## src/rtl/seg7_scan_driver.sv

```systemverilog
// Time-multiplexed common-anode 7-segment scanner with dead time,
// leading-zero blanking and frame-synchronous (tear-free) updates.
module seg7_scan_driver #(
   parameter int NDIGITS      = 8,
   parameter int REFRESH_DIV  = 100000,
   parameter int BLANK_CYCLES = 1000,
   localparam int IW = (NDIGITS > 1) ? $clog2(NDIGITS) : 1,
   localparam int CW = $clog2(REFRESH_DIV)
) (
   input  logic                 clk,
   input  logic                 rst_n,
   input  logic                 load,
   input  logic [4*NDIGITS-1:0] value,
   input  logic [NDIGITS-1:0]   dp,
   input  logic [NDIGITS-1:0]   digit_en,
   input  logic                 lz_blank,
   output logic [7:0]           seg,
   output logic [NDIGITS-1:0]   an,
   output logic [IW-1:0]        digit_idx,
   output logic                 frame_tick
);

   typedef enum logic {BLANK, DRIVE} state_t;

   localparam state_t RST_STATE = (BLANK_CYCLES > 0) ? BLANK : DRIVE;

   state_t state;
   logic [CW-1:0] slot_cnt;
   logic [CW-1:0] slot_nxt;
   logic [IW-1:0] idx_nxt;
   logic          slot_end;

   logic [4*NDIGITS-1:0] sh_val;
   logic [4*NDIGITS-1:0] ac_val;
   logic [NDIGITS-1:0]   sh_dp;
   logic [NDIGITS-1:0]   sh_en;
   logic [NDIGITS-1:0]   ac_dp;
   logic [NDIGITS-1:0]   ac_en;

   logic [3:0]         nib;
   logic               cur_dp;
   logic               cur_en;
   logic               lzb;
   logic [NDIGITS-1:0] an_d;
   logic [7:0]         seg_d;

   function automatic logic [6:0] glyph(input logic [3:0] n);
      case (n)
         4'h0: glyph = 7'h01;
         4'h1: glyph = 7'h4F;
         4'h2: glyph = 7'h12;
         4'h3: glyph = 7'h06;
         4'h4: glyph = 7'h4C;
         4'h5: glyph = 7'h24;
         4'h6: glyph = 7'h20;
         4'h7: glyph = 7'h0F;
         4'h8: glyph = 7'h00;
         4'h9: glyph = 7'h0C;
         4'hA: glyph = 7'h08;
         4'hB: glyph = 7'h60;
         4'hC: glyph = 7'h31;
         4'hD: glyph = 7'h42;
         4'hE: glyph = 7'h30;
         4'hF: glyph = 7'h38;
      endcase
   endfunction

   always_comb begin
      slot_end   = (slot_cnt == CW'(REFRESH_DIV - 1));
      frame_tick = slot_end && (digit_idx == IW'(NDIGITS - 1));
      slot_nxt   = slot_end ? '0 : slot_cnt + 1'b1;
      idx_nxt    = digit_idx;
      if (slot_end)
         idx_nxt = (digit_idx == IW'(NDIGITS - 1)) ? '0 : digit_idx + 1'b1;

      nib    = ac_val[4*digit_idx +: 4];
      cur_dp = ac_dp[digit_idx];
      cur_en = ac_en[digit_idx];
      // blanked when this and every more-significant nibble is zero
      lzb    = lz_blank && (digit_idx != '0)
               && ((ac_val >> (4*digit_idx)) == '0);

      an_d  = '1;
      seg_d = 8'hFF;
      if (state == DRIVE && cur_en) begin
         if (!lzb) begin
            an_d  = ~(NDIGITS'(1) << digit_idx);
            seg_d = {~cur_dp, glyph(nib)};
         end else if (cur_dp) begin
            an_d  = ~(NDIGITS'(1) << digit_idx);
            seg_d = 8'h7F;
         end
      end
   end

   always_ff @(posedge clk or negedge rst_n) begin
      if (!rst_n) begin
         state     <= RST_STATE;
         slot_cnt  <= '0;
         digit_idx <= '0;
         an        <= '1;
         seg       <= 8'hFF;
         sh_val    <= '0;
         sh_dp     <= '0;
         sh_en     <= '0;
         ac_val    <= '0;
         ac_dp     <= '0;
         ac_en     <= '0;
      end else begin
         slot_cnt  <= slot_nxt;
         digit_idx <= idx_nxt;
         state     <= (int'(slot_nxt) < BLANK_CYCLES) ? BLANK : DRIVE;
         an        <= an_d;
         seg       <= seg_d;
         if (load) begin
            sh_val <= value;
            sh_dp  <= dp;
            sh_en  <= digit_en;
         end
         // a load landing on the boundary goes straight to the display
         if (frame_tick) begin
            ac_val <= load ? value    : sh_val;
            ac_dp  <= load ? dp       : sh_dp;
            ac_en  <= load ? digit_en : sh_en;
         end
      end
   end

endmodule
```

## config.mk

```make
export PLATFORM = ihp-sg13g2
export DESIGN_NAME = seg7_scan_driver
export DESIGN_NICKNAME = d
export VERILOG_FILES = /design/src/rtl/seg7_scan_driver.sv
export SDC_FILE = /design/constraint.sdc
export NUM_CORES = 1
export LEC_CHECK = 0
export BUFFER_PORTS_ARGS = -buffer_cell sg13g2_buf_2
export CAP_MARGIN = 0
export CORE_UTILIZATION = 52
export CTS_BUF_LIST = sg13g2_buf_16
export DETAILED_ROUTE_END_ITERATION = 7
export PLACE_DENSITY = 0.77
export SLEW_MARGIN = 20
export SYNTH_ARGS = -nofsm -noshare
export SYNTH_HDL_FRONTEND = slang
export SYNTH_SLANG_ARGS = --single-unit
export TNS_END_PERCENT = 30
```

## constraint.sdc

```tcl
create_clock -name clk -period 1.6 [get_ports clk]
set_clock_uncertainty 0.1 [all_clocks]
set_input_delay 0.08 -clock clk [delete_from_list [all_inputs] [get_ports clk]]
set_output_delay 0.08 -clock clk [all_outputs]
set_load 0.05 [all_outputs]
```

## ihp-sg13g2_excerpts/config.mk

```make
# Excerpt of ihp-sg13g2/config.mk
# The design's config.mk overrides what is set with ?=.
export DONT_USE_CELLS += \
sg13g2_lgcp_1 \
sg13g2_sighold \
sg13g2_slgcp_1 \
sg13g2_dfrbp_2
export IO_PLACER_V ?= Metal2
export IO_PLACER_H ?= Metal3
export MIN_ROUTING_LAYER    ?= Metal2
export MAX_ROUTING_LAYER    ?= Metal5
```

## ihp-sg13g2_excerpts/tech.lef

```lef
# Excerpt of ihp-sg13g2/lef/sg13g2_tech.lef
LAYER Metal2
  TYPE ROUTING ;
  DIRECTION VERTICAL ;
  PITCH 0.48 ;
  WIDTH 0.20 ;
END Metal2
LAYER Metal3
  TYPE ROUTING ;
  DIRECTION HORIZONTAL ;
  PITCH 0.42 ;
  WIDTH 0.20 ;
END Metal3
LAYER Metal4
  TYPE ROUTING ;
  DIRECTION VERTICAL ;
  PITCH 0.48 ;
  WIDTH 0.20 ;
END Metal4
LAYER Metal5
  TYPE ROUTING ;
  DIRECTION HORIZONTAL ;
  PITCH 0.42 ;
  WIDTH 0.20 ;
END Metal5
# Excerpt of ihp-sg13g2/lef/sg13g2_stdcell.lef
SITE CoreSite
  CLASS CORE ;
  SIZE 0.48 BY 3.78 ;
END CoreSite
```

## ihp-sg13g2_excerpts/setRC.tcl

```tcl
# Excerpt of ihp-sg13g2/setRC.tcl
# kohm/um and pF/um, for estimates until the routed wires are extracted.
set_layer_rc -layer Metal2 -resistance 2.53519E-03 -capacitance 1.69121E-04
set_layer_rc -layer Metal3 -resistance 1.54329E-03 -capacitance 1.82832E-04
set_layer_rc -layer Metal4 -resistance 6.31424E-04 -capacitance 1.66454E-04
set_layer_rc -layer Metal5 -resistance 6.84051E-04 -capacitance 8.57431E-05
set_wire_rc -signal -resistance 2.07259E-03 -capacitance 1.73072E-04
set_wire_rc -clock -resistance 2.48603E-03 -capacitance 1.44812E-04
```

## ihp-sg13g2_excerpts/cells.lib

```liberty
/* An excerpt, not the whole library; the values are those that the flow read. It holds, for a
   selection of cell families, the type with the most instances after synthesis of run 1. It also
   covers part of the worst setup path after layout of run 1. Delay tables are given for some arcs
   of that path, cut to the rows and columns near its slews and loads. Where several tables fit an
   arc's edges, the slowest sets its delay; tables that set no delay on this path are left out.
   Further tables are examples, with their first few index points only. Other cells, attributes and
   tables are omitted. */
/* ihp-sg13g2/lib/sg13g2_stdcell_typ_1p20V_25C.lib */
library (sg13g2_stdcell_typ_1p20V_25C) {
  delay_model : table_lookup;
  capacitive_load_unit (1,pf);
  leakage_power_unit : "1pW";
  time_unit : "1ns";
  voltage_unit : "1V";
  input_threshold_pct_fall : 50;
  input_threshold_pct_rise : 50;
  nom_temperature : 25;
  nom_voltage : 1.2;
  output_threshold_pct_fall : 50;
  output_threshold_pct_rise : 50;
  slew_lower_threshold_pct_fall : 20;
  slew_lower_threshold_pct_rise : 20;
  slew_upper_threshold_pct_fall : 80;
  slew_upper_threshold_pct_rise : 80;
  operating_conditions (sg13g2_stdcell_typ_1p20V_25C) {
    process : 1;
    temperature : 25;
    voltage : 1.2;
  }
  lu_table_template (TIMING_DELAY_7x7ds1) {
    variable_1 : input_net_transition;
    variable_2 : total_output_net_capacitance;
  }
  power_lut_template (passive_POWER_7x1ds1) {
    variable_1 : input_transition_time;
  }
  cell (sg13g2_buf_1) {
    area : 7.2576;
    pin (X) {
      direction : "output";
      function : "A";
      timing () {
        related_pin : "A";
        timing_sense : positive_unate;
        timing_type : combinational;
        cell_rise (TIMING_DELAY_7x7ds1) {
          index_1 ("0.0186, 0.0966");
          index_2 ("0.001, 0.0234");
          values ( \
            "0.0497009, 0.115315", \
            "0.0829743, 0.149228" \
          );
        }
      }
    }
    pin (A) {
      direction : "input";
      capacitance : 0.00226339;
    }
  }
  cell (sg13g2_buf_2) {
    area : 9.072;
    pin (X) {
      direction : "output";
      function : "A";
      timing () {
        related_pin : "A";
        timing_sense : positive_unate;
        timing_type : combinational;
        cell_rise (TIMING_DELAY_7x7ds1) {
          index_1 ("0.0186, 0.0966");
          index_2 ("0.001, 0.0468, 0.078");
          values ( \
            "0.0560683, 0.126202, 0.169967", \
            "0.0935084, 0.164723, 0.20844" \
          );
        }
      }
    }
    pin (A) {
      direction : "input";
      capacitance : 0.00261926;
    }
  }
  cell (sg13g2_dfrbpq_1) {
    area : 48.9888;
    cell_leakage_power : 510.516;
    pin (Q) {
      direction : "output";
      function : "IQ";
    }
    pin (CLK) {
      direction : "input";
      capacitance : 0.00276968;
      internal_power () {
        rise_power (passive_POWER_7x1ds1) {
          index_1 ("0.0186, 0.0966, 0.174");
          values ( \
            "0.0110468, 0.0106605, 0.0106869" \
          );
        }
      }
    }
    pin (D) {
      direction : "input";
      capacitance : 0.00141962;
    }
    pin (RESET_B) {
      direction : "input";
      capacitance : 0.00508666;
    }
    ff (IQ,IQN) {
      clear : "RESET_B'";
      clocked_on : "CLK";
      next_state : "D";
    }
  }
  cell (sg13g2_dfrbpq_2) {
    area : 50.8032;
    pin (Q) {
      direction : "output";
      function : "IQ";
      timing () {
        related_pin : "CLK";
        timing_sense : non_unate;
        timing_type : rising_edge;
        cell_rise (TIMING_DELAY_7x7ds1) {
          index_1 ("0.0186, 0.0966");
          index_2 ("0.001, 0.0468");
          values ( \
            "0.167479, 0.239245", \
            "0.205028, 0.276785" \
          );
        }
      }
    }
    pin (CLK) {
      direction : "input";
      capacitance : 0.00277906;
    }
    pin (D) {
      direction : "input";
      capacitance : 0.00142328;
    }
    pin (RESET_B) {
      direction : "input";
      capacitance : 0.00513072;
    }
    ff (IQ,IQN) {
      clear : "RESET_B'";
      clocked_on : "CLK";
      next_state : "D";
    }
  }
  cell (sg13g2_inv_1) {
    area : 5.4432;
    cell_leakage_power : 63.0032;
    pin (Y) {
      direction : "output";
      function : "!(A)";
    }
    pin (A) {
      direction : "input";
      capacitance : 0.00286745;
    }
  }
  cell (sg13g2_mux2_1) {
    area : 18.144;
    cell_leakage_power : 246.339;
    pin (X) {
      direction : "output";
      function : "(!S*A0)+(S*A1)";
    }
    pin (A0) {
      direction : "input";
      capacitance : 0.00278055;
    }
    pin (A1) {
      direction : "input";
      capacitance : 0.00288461;
    }
    pin (S) {
      direction : "input";
      capacitance : 0.00505031;
    }
  }
  cell (sg13g2_nand2_1) {
    area : 7.2576;
    cell_leakage_power : 81.2456;
    pin (Y) {
      direction : "output";
      function : "!(A*B)";
    }
    pin (A) {
      direction : "input";
      capacitance : 0.00288593;
    }
    pin (B) {
      direction : "input";
      capacitance : 0.00297812;
    }
  }
  cell (sg13g2_nor2_1) {
    area : 7.2576;
    cell_leakage_power : 82.9235;
    pin (Y) {
      direction : "output";
      function : "!(A+B)";
    }
    pin (A) {
      direction : "input";
      capacitance : 0.00304068;
    }
    pin (B) {
      direction : "input";
      capacitance : 0.00291906;
    }
  }
  cell (sg13g2_xnor2_1) {
    area : 14.5152;
    pin (Y) {
      direction : "output";
      function : "!(A^B)";
      timing () {
        related_pin : "A";
        timing_sense : positive_unate;
        timing_type : combinational;
        when : "B";
        cell_rise (TIMING_DELAY_7x7ds1) {
          index_1 ("0.0186, 0.0966, 0.174");
          index_2 ("0.001, 0.0234");
          values ( \
            "0.0729248, 0.140903", \
            "0.10391, 0.172873", \
            "0.125105, 0.195179" \
          );
        }
      }
    }
    pin (A) {
      direction : "input";
      capacitance : 0.00562179;
    }
    pin (B) {
      direction : "input";
      capacitance : 0.00508831;
    }
  }
}
```

# Yosys cells after proc, flatten, opt, wreduce, memory -nomap -nowiden
# Memories as Yosys holds them, arrays and structs flattened.
# Index checks and enable logic that the tools add are counted.
[op_classes]
reduce_logical = 6
bitwise = 2
magnitude_cmp = 2
n_addsub = 2
shift = 3
eq_ne = 2
n_mux = 16
[ops]
columns = ["operator", "count"]
rows = [
  ["8-bit two-way mux", 8],
  ["32-bit zero test", 1],
  ["32-bit two-way mux", 1],
  ["32-bit by 6-bit variable part select with 4-bit output", 1],
  ["32-bit by 5-bit >> shifter with 32-bit output", 1],
  ["17-bit by 1-bit adder with 17-bit output, second input constant", 1],
  ["17-bit == test, second input constant", 1],
  ["17-bit by 10-bit less-than comparator with 1-bit output, second input constant", 1],
  ["17-bit two-way mux", 1],
  ["8-bit inverter", 1],
  ["1-bit by 3-bit << shifter with 8-bit output, first input constant", 1],
  ["1-bit binary-select mux with 3-bit select", 2],
  ["1-bit logical AND", 4],
  ["3-bit by 4-bit less-than comparator with 1-bit output, second input constant", 1],
  ["3-bit by 1-bit adder with 3-bit output, second input constant", 1],
  ["3-bit == test, second input constant", 1],
  ["1-bit two-way mux", 3],
  ["3-bit two-way mux", 1],
  ["3-bit nonzero test", 1],
  ["1-bit inverter", 1],
]
[word_totals]
mem_count = 1
in_bits = 52
output_inout_bits = 20
wordCells = 45
reg_bits = 133
mem_bits_ro = 112
[memory_table]
columns = ["memory", "depth", "width", "rd", "rd_clocked_by_memory_dff", "wr", "line", "rtl"]
rows = [
  ["(name not given)", 16, 7, 1, 0, 0, "48", "case (n)"],
]

# Logic depth before layout (Yosys ltp)
# Gate-level depths: netlist of run 1.
[depth]
ltp_word = 5
ltp_mapped = 9
mapped_depth_nobuf = 6

# Worst setup path before layout of run 1
# OpenSTA, ideal clock, no wires.
[synth_timing]
kind = "reg-to-reg"
start = "reg digit_idx[1]"
end = "reg seg[1]"
n_path_buf = 2
slack_ps = -110
path_stages_with_launch = 9
setup_ps = 129
synth_period_minus_slack_ps = 1710
t_arrival_ps = 1481
required_ps = 1371
path_cell_list = "dfrbpq_1 -> mux2_1 -> a221oi_1 -> or3_1 -> buf_8 -> nand4_1 -> a221oi_1 -> buf_4 -> nor4_2"
[synth_between]
elab_chain_cells = 5
elab_cells_between_ends = 12
cone_classes = "shift: 2; mux: 4; reduce/logical: 5; memory: 1"
[synth_rtl]
columns = ["element", "line", "rtl"]
rows = [
  ["start: declaration", "19", "output logic [IW-1:0] digit_idx,"],
  ["start signal: assignment", "111", "digit_idx <= idx_nxt;"],
  ["parallel branches: the longest is 4 deep, another holds memory read 16 x 7 bit", "--", ""],
  ["8-bit two-way mux (*)", "85", "if (state == DRIVE && cur_en) begin"],
  ["end signal: assignment", "114", "seg <= seg_d;"],
  ["end: declaration", "17", "output logic [7:0] seg,"],
]
# Every way passes the cells marked *. The select of a mux whose other input is x is not followed.
# A chain may end at the register's enable or synchronous reset.

# Final worst setup path of run 1
[layout_timing]
start = "reg slot_cnt[13]"
end = "reg slot_cnt[13]"
[layout_between]
elab_chain_cells = 2
elab_cells_between_ends = 3
cone_classes = "add/sub: 1; eq/ne: 1; mux: 1"
[layout_rtl]
columns = ["element", "line", "rtl"]
rows = [
  ["start: declaration", "28", "logic [CW-1:0] slot_cnt;"],
  ["start signal: assignment", "110", "slot_cnt <= slot_nxt;"],
  ["17-bit by 1-bit adder with 17-bit output / 17-bit == test (equally long branches)", "71, 69", ""],
  ["17-bit two-way mux (*)", "71", "slot_nxt = slot_end ? '0 : slot_cnt + 1'b1;"],
  ["named net slot_nxt[13]", "29", "logic [CW-1:0] slot_nxt;"],
]
# Mark *: on every way through the listed nets, which the timed path passes. The rest lies on a longest branch.

# The excerpt's cells in the synthesized netlist of run 1
[synth_cell_usage]
columns = ["cell_type", "count", "total_area_um2"]
rows = [
  ["dfrbpq_1", 133, 6515.5],
  ["mux2_1", 108, 1959.6],
  ["nand2_1", 30, 217.7],
  ["inv_1", 25, 136.1],
  ["nor2_1", 18, 130.6],
  ["xnor2_1", 14, 203.2],
  ["buf_1", 12, 87.1],
  ["buf_2", 8, 72.6],
  ["other types (28)", 145, 1946.8],
  ["all cells", 493, 11269.2],
]

# Worst setup path after layout of run 1, arc by arc
# Loads are pin plus wire capacitance. Wire resistance can move a delay away from a plain table lookup.
[layout_launch]
kind = "reg-to-reg"
launch_clk_at_ns = 0.2796
[layout_arcs]
columns = ["cell_type", "pins", "edges", "input_wire_delay_ns", "input_slew_ns", "output_load_pF", "arc_delay_ns", "t_out_ns"]
rows = [
  ["dfrbpq_2", "CLK to Q", "rise to rise", 0.0000, 0.0207, 0.0153, 0.1908, 0.4703],
  ["buf_1", "A to X", "rise to rise", 0.0002, 0.0441, 0.0047, 0.0715, 0.5420],
  ["buf_1", "A to X", "rise to rise", 0.0001, 0.0295, 0.0062, 0.0695, 0.6116],
  ["buf_1", "A to X", "rise to rise", 0.0001, 0.0345, 0.0048, 0.0675, 0.6792],
  ["buf_1", "A to X", "rise to rise", 0.0000, 0.0293, 0.0044, 0.0641, 0.7434],
  ["buf_1", "A to X", "rise to rise", 0.0000, 0.0277, 0.0051, 0.0656, 0.8091],
  ["buf_1", "A to X", "rise to rise", 0.0001, 0.0304, 0.0037, 0.0626, 0.8717],
  ["buf_1", "A to X", "rise to rise", 0.0000, 0.0251, 0.0033, 0.0591, 0.9309],
  ["buf_1", "A to X", "rise to rise", 0.0000, 0.0235, 0.0050, 0.0634, 0.9944],
  ["buf_1", "A to X", "rise to rise", 0.0000, 0.0298, 0.0071, 0.0722, 1.0666],
  ["buf_1", "A to X", "rise to rise", 0.0001, 0.0379, 0.0049, 0.0694, 1.1361],
  ["buf_1", "A to X", "rise to rise", 0.0000, 0.0299, 0.0063, 0.0702, 1.2063],
  ["buf_1", "A to X", "rise to rise", 0.0001, 0.0351, 0.0083, 0.0781, 1.2845],
  ["buf_1", "A to X", "rise to rise", 0.0002, 0.0428, 0.0111, 0.0895, 1.3741],
  ["buf_1", "A to X", "rise to rise", 0.0002, 0.0538, 0.0069, 0.0820, 1.4564],
  ["buf_1", "A to X", "rise to rise", 0.0001, 0.0379, 0.0031, 0.0640, 1.5204],
  ["buf_1", "A to X", "rise to rise", 0.0000, 0.0232, 0.0053, 0.0641, 1.5846],
  ["buf_2", "A to X", "rise to rise", 0.0000, 0.0308, 0.0086, 0.0735, 1.6581],
  ["xnor2_1", "A to Y", "rise to rise", 0.0001, 0.0292, 0.0054, 0.0903, 1.7485],
]
[layout_path_end]
t_arrival_ns = 1.7486
required_ns = 1.6475
slack_ns = -0.1011

==> reports/qor.tcl, run 1 <==
set qor(timing.hold.worst.class) {in2reg}
set qor(layout.nets) 793
set qor(antenna_violations_before_repair) 0
set qor(num_vias) 4905
set qor(first_pass_grt_wire_length_um) 36600
set qor(synth_seq_cells) 133
set qor(cts_h_tree_depth) 5
set qor(worst_ep_required_time_ns) 1.65
set qor(finalHoldViolCount) 0
set qor(rsz0062_at_grt) {yes}
set qor(run_status) {finished, violations left}
set qor(use_metal2_pct) 26.9
set qor(number_of_global_route_vias_before_repair) 5019
set qor(dp_hpwl_um) 14700
set qor(die_w_um) 182
set qor(maxCapViolations) 0
set qor(layout.filler_cells) 754
set qor(p_sw_mw) 1.80
set qor(yosysWarningCount) 1
set qor(layout_min_cycle_time_ns) 1.70
set qor(input_output_buffers) 71
set qor(syn-instance-count) 493
set qor(clkSinkCount) 133
set qor(setup.worst_path.start_class) {register}
set qor(die-area_um2) 33200
set qor(path_clk_slew_ns) 0.02
set qor(synth.avg_cell_area_um2) 22.9
set qor(io-pin-count) 72
set qor(finalWorstSetupSlack_ns) -0.101
set qor(post_drt_via_cell_ratio) 6.58
set qor(floorplan.initialDensity_pct) 53.4
set qor(grt.overflow.total) 0
set qor(floorplan.rows) 38
set qor(pin_count_of_the_biggest_net_entering_global_routing) 17
set qor(net_switching_share_of_the_total_power_pct) 16.1
set qor(floorplan.tapcells) 0
set qor(synthFlopType) {sg13g2_dfrbpq_1}
set qor(vdd_ir_drop_max_mv) 10.9
set qor(cellLeakagePower_nw) 515
set qor(drt_wl_total_um) 24200
set qor(antenna_diode_count) 0
set qor(detail_route.wl_per_cell_um) 32.5
set qor(tightestPinTransition_ns) 0.285
set qor(pwr-share-comb_pct) 3.9
set qor(clock_latency_ns) 0.28
set qor(ys_seq_area_share_pct) 57.8
set qor(critPathArrivalTime_ns) 1.75
set qor(drt_drc_violations_left) 0
set qor(final.period_utilization_pct) 106
set qor(crit_path_end_kind) {register}
set qor(sequential_cell_fraction_of_total_power_pct) 42.4
set qor(failed_checks) {fanout limit, setup timing}
set qor(drv_fanout) 1
set qor(gr-usage-all-layers_pct) 9.72
set qor(p_int_mw) 9.35
set qor(gp_congestion) 0.486
set qor(slew_headroom_pct) 88.6
set qor(core_region_area_um2) 21100
set qor(most_congested_layer_reported_by_global_routing) {Metal2}
set qor(cts-root-buf) {sg13g2_buf_16}
set qor(critical_path_class) {reg2reg}
set qor(number_of_nets_in_the_synthesized_netlist) 545
set qor(slew_viols_final) 0
set qor(post_synth_num_cell_types) 36
set qor(synthesis_to_finish_area_growth_pct) 38.5
set qor(die_height_um) 182
set qor(cts_tree) {done}
set qor(count_of_endpoints_failing_setup_in_the_final_report) 1
set qor(finish.instance_area_um2) 15600
set qor(worst-path-max-fanout) 3
set qor(grt_use_metal3_pct) 13.2
set qor(detail_route.iter0.violations) 304
set qor(cts_buffers) 49
set qor(total_cell_area_at_the_placement_stage_um2) 12100
set qor(drtAntennaViolNets) 0
set qor(cts_buffer_depth) 3
set qor(fin_setup_tns_ns) -0.101
set qor(total_iterations_of_the_first_detailed_routing_run) 4
set qor(p_clk_share_pct) 53.7
set qor(fmax_mhz) 588
set qor(power_density_nw_per_um2) 714
set qor(post_route_cells_drive_above_1_share_pct) 23.6
set qor(grt_use_metal4_pct) 0.378
set qor(synthesis.area_um2) 11300
## flip-flops by register name (all words and copies together), names as in the netlist
name       count
an             8
digit_idx      3
sh_en          8
ac_en          8
sh_dp          8
ac_dp          8
ac_val        32
state          1
seg            8
sh_val        32
slot_cnt      17
## path summary, 6_finish.rpt
check                           slack [ns]  cells past startpoint    startpoint      endpoint
max in group asynchronous             0.87                      3         rst_n      ac_dp[4]
worst max register to register       -0.10                     18  slot_cnt[13]  slot_cnt[13]
min in group asynchronous             0.08                      2         rst_n   slot_cnt[2]
worst max-delay path                 -0.10                     18  slot_cnt[13]  slot_cnt[13]
worst min-delay path                  0.05                      2          load    sh_val[14]
worst min register to register        0.19                      1  slot_cnt[11]  slot_cnt[11]
## layout make-up
type | count | area, um^2 | area share (%)
Multi-Input combinational cell | 303 | 4260 | 27.3
Sequential cell | 133 | 6540 | 41.9
Clock buffer | 49 | 2220 | 14.2
Inverter | 27 | 167 | 1.07
Timing Repair Buffer | 227 | 2390 | 15.3
Clock inverter | 6 | 32.7 | 0.209
## synthesized netlist by cell type, drive strengths merged, types with 11 or more instances
master,n,share of area [%]
dfrbpq,133,58
nand3,16,1.3
a21oi,12,0.97
nor4,13,1.8
nor2,19,1.3
buf,30,3.2
o21ai,11,0.89
nand2,30,1.9
nor3,19,1.7
inv,27,1.3
mux2,108,17
xnor2,14,1.8
## repair_timing
action,4_1_cts,5_1_grt
hold buffers,49,0
setup endpoints to repair,9,59
endpoints found under the hold margin,73,0
resized for setup,13,27
pin swaps,5,10
setup buffers,12,29
gates cloned,0,0
## worst max-delay path, stage by stage, from the launching register on
cell             delay (ns)
sg13g2_dfrbpq_2        0.19
sg13g2_buf_1           0.07
sg13g2_buf_1           0.07
sg13g2_buf_1           0.07
sg13g2_buf_1           0.06
sg13g2_buf_1           0.07
sg13g2_buf_1           0.06
sg13g2_buf_1           0.06
sg13g2_buf_1           0.06
sg13g2_buf_1           0.07
sg13g2_buf_1           0.07
sg13g2_buf_1           0.07
sg13g2_buf_1           0.08
sg13g2_buf_1           0.09
sg13g2_buf_1           0.08
sg13g2_buf_1           0.06
sg13g2_buf_1           0.06
sg13g2_buf_2           0.07
sg13g2_xnor2_1         0.09
## power by group through the flow
stage	Clock (mW)	Sequential [mW]	Combinational, mW
2_1_floorplan	0	4.72	0.201
3_3_place_gp	0	4.74	0.334
3_5_place_dp	0	4.74	0.342
4_1_cts	5.96	4.72	0.428
5_1_grt	6.16	4.74	0.471
6_report	5.98	4.73	0.438
## per-stage QoR
stage	util, %	hold WS, ns	power (mW)	cells	setup WS, ns
detailed placement	57.5	0.187	5.09	603	0.0329
global route	74.0	0.0561	11.4	745	-0.169
floorplan	-	0.0770	4.92	493	0.0172
finish	74.0	0.0458	11.1	745	-0.101
global placement	57.5	0.180	5.07	603	0.0558
CTS	72.7	0.0386	11.1	719	0.000108
## routing by layer
| metal | up-vias | wire, um |
|---|---|---|
| Metal5 | - | 69 |
| Metal4 | 8 | 1310 |
| Metal3 | 211 | 9130 |
| Metal2 | 2310 | 13700 |
| Metal1 | 2376 | - |
## cells in the final DEF (no fill, tap or decap), types with 16 or more instances in the layout
| cell | n |
|---|---|
| sg13g2_buf_1 | 85 |
| sg13g2_buf_16 | 51 |
| sg13g2_buf_2 | 82 |
| sg13g2_dfrbpq_1 | 119 |
| sg13g2_dlygate4sd3_1 | 49 |
| sg13g2_inv_1 | 28 |
| sg13g2_mux2_1 | 108 |
| sg13g2_nand2_1 | 29 |
| sg13g2_nand3_1 | 16 |
| sg13g2_nor2_1 | 18 |
| sg13g2_nor3_1 | 16 |
## cells by family after synthesis
logic type	Yosys count	share of synthesized area (%)
muxes	117	20.4
DFF	133	57.8
xor gates and xnor gates	17	2.19
buffers and inverters	57	4.56
and+or+nand+nor	134	11.7
AOI/OAI and AO/OA	35	3.28
No activity file was read; power rests on OpenSTA's default activity.
==> inputs of run 2 (changes only) <==
HOLD_SLACK_MARGIN = 0.06   (was not set)
==> run 2 against run 1 <==
The run still ends with fanout limit, setup timing unresolved; critical path depth unchanged; global-route usage is 0.18 points higher; total power increased by 0.68%; cell area is 1.2% higher; combinational power up 5.5%; routed wire length grew 9.9%; core utilization rose by 0.87 points; first-iteration DRC count increased by 26%; sequential share of layout area is 0.50 points lower; non-clock buffer count grew 8; critical endpoint unchanged; highest routed layer unchanged.
==> reports/qor.tcl, run 2 (synthesized netlist as in run 1, its figures left out) <==
set qor(gr-usage-all-layers_pct) 9.90
set qor(layout.cells.most_common) {sg13g2_dfrbpq_1}
set qor(cts_buffers) 49
set qor(layout.nets) 801
set qor(finalHoldViolCount) 0
set qor(layout.area.seq_um2) 6540
set qor(post_route_cells_drive_above_1_share_pct) 25.4
set qor(reg_to_reg_setup_timing_slack_ns) -0.05
set qor(pin_count_of_the_biggest_net_entering_global_routing) 17
set qor(timing.hold.worst.class) {in2reg}
set qor(failed_checks) {fanout limit, setup timing}
set qor(sequential_cell_fraction_of_total_power_pct) 42.2
set qor(die-area_um2) 33200
set qor(cts_h_tree_depth) 5
set qor(clock_latency_ns) 0.30
set qor(first_pass_grt_wire_length_um) 37200
set qor(crit_path_end_kind) {register}
set qor(maxCapViolations) 0
set qor(cts_buffer_depth) 3
set qor(dp_hpwl_um) 14700
set qor(wl_metal2_um) 14900
set qor(power_density_nw_per_um2) 711
set qor(detail_route.iter0.violations) 382
set qor(io-pin-count) 72
set qor(worst_hold_slack_ns) 0.128
set qor(p_clk_share_pct) 53.7
set qor(mostFrequentLayoutCells) {120 x sg13g2_dfrbpq_1, 107 x sg13g2_mux2_1, 88 x sg13g2_buf_2}
set qor(drt_wl_total_um) 26700
set qor(clkSinkCount) 133
set qor(synthesis_to_finish_area_growth_pct) 40.2
set qor(layout.cells.non_filler) 753
set qor(slew_viols_final) 0
set qor(pre_cts_slack_ns) 0.0329
set qor(cts-root-buf) {sg13g2_buf_16}
set qor(placedCellCount) 603
set qor(tightestPinTransition_ns) 0.312
set qor(worst_ep_required_time_ns) 1.65
set qor(detail_route.wl_per_cell_um) 35.4
set qor(core_region_area_um2) 21100
set qor(floorplan.tapcells) 0
set qor(critical_path_class) {reg2reg}
set qor(worst-path-max-fanout) 3
set qor(floorplan.initialDensity_pct) 53.4
set qor(p_sw_mw) 1.87
set qor(final.period_utilization_pct) 103
set qor(grt.overflow.total) 0
set qor(critPathArrivalTime_ns) 1.71
set qor(cellLeakagePower_nw) 510
set qor(run_status) {finished, violations left}
set qor(footprint_of_the_multi_input_gates_um2) 4330
set qor(input_output_buffers) 71
set qor(layout_min_cycle_time_ns) 1.65
set qor(rsz0062_at_grt) {yes}
set qor(antenna_diode_count) 0
set qor(finalPower_mw) 11.2
set qor(finalWorstSetupSlack_ns) -0.0545
set qor(metal3_wire_length_um) 9840
set qor(pwr-share-comb_pct) 4.1
set qor(post_drt_via_cell_ratio) 6.88
set qor(path_clk_slew_ns) 0.02
set qor(number_of_global_route_vias_before_repair) 5061
set qor(die_w_um) 182
set qor(antenna_violations_before_repair) 0
set qor(slew_headroom_pct) 87.6
set qor(top_registers) {ac_val: 32 flops, sh_val: 32 flops, slot_cnt: 17 flops}
set qor(layout.filler_cells) 729
set qor(p_int_mw) 9.36
set qor(fmax_mhz) 604
set qor(cts_tree) {done}
set qor(die_height_um) 182
set qor(metal4_layer_wire_length_in_the_routed_design_um) 1870
set qor(num_vias) 5183
set qor(net_switching_share_of_the_total_power_pct) 16.6
set qor(vdd_ir_drop_max_mv) 7.85
set qor(gp_congestion) 0.486
set qor(drv_fanout) 1
set qor(total_iterations_of_the_first_detailed_routing_run) 4
set qor(count_of_endpoints_failing_setup_in_the_final_report) 7
set qor(floorplan.rows) 38
set qor(drtAntennaViolNets) 0
set qor(drt_drc_violations_left) 0
set qor(setup.worst_path.start_class) {register}
run 2: changes by cell type in the layout (fill, tap and decap cells not counted), sizes merged:
| cell | before | now |
|---|---|---|
| dlygate4sd3 | 49 | 51 |
| buf | 227 | 233 |
run 2: repair_timing:
| item | CTS | global route |
|---|---|---|
| hold endpoints to repair | 98 | 0 |
| hold buffers | 51 | 0 |
| setup endpoints to repair | 9 | 57 |
| pin swaps | 5 | 19 |
| setup buffers | 12 | 35 |
| gates resized for setup | 13 | 45 |
run 2: cell type report:
type,count,area share [%]
Inverter,27,1.08
Multi-Input combinational cell,303,27.4
Timing Repair Buffer,235,15.8
Clock buffer,49,14.1
Sequential cell,133,41.4
Clock inverter,6,0.207
run 2: power groups by stage:
stage | clock network (mW) | registers, mW | logic, mW
floorplan | 0 | 4.72 | 0.201
global placement | 0 | 4.74 | 0.334
detailed placement | 0 | 4.74 | 0.342
CTS | 5.96 | 4.72 | 0.432
global route | 6.19 | 4.74 | 0.494
finish | 6.03 | 4.74 | 0.462
run 2: path summary, 6_finish.rpt:
path,startpoint,end,depth (start not counted)
worst max register to register,slot_cnt[13],slot_cnt[13],18
worst min-delay path,load,sh_dp[6],3
worst max-delay path,slot_cnt[13],slot_cnt[13],18
max in group asynchronous,rst_n,sh_val[27],4
min in group asynchronous,rst_n,slot_cnt[0],3
worst min register to register,slot_cnt[11],slot_cnt[11],1
run 2: per-layer routing:
layer   track usage (%)  up-vias  share of wire, %
Metal5                0        -             0.049
Metal4            0.365        6               7.0
Metal3             13.2      272                37
Metal2             27.8     2518                56
Metal1                -     2387                 -
run 2: worst max-delay path, stage by stage (launching register included):
cell and delay [ns]:
sg13g2_dfrbpq_2 0.19, sg13g2_buf_1 0.07, sg13g2_buf_1 0.07, sg13g2_buf_1 0.07, sg13g2_buf_1 0.06, sg13g2_buf_1 0.07, sg13g2_buf_1 0.06, sg13g2_buf_1 0.06
sg13g2_buf_1 0.06, sg13g2_buf_1 0.06, sg13g2_buf_1 0.06, sg13g2_buf_1 0.07, sg13g2_buf_1 0.08, sg13g2_buf_1 0.07, sg13g2_buf_1 0.07, sg13g2_buf_1 0.06
sg13g2_buf_1 0.06, sg13g2_buf_2 0.07, sg13g2_xnor2_1 0.09
run 2: stage by stage:
stage	TNS (ns)	util [%]	cell area (um^2)
finish	-0.127	74.9	15800
floorplan	0	-	11300
global route	-1.55	74.9	15800
CTS	0	72.9	15400
global placement	0	57.5	12100
detailed placement	0	57.5	12100
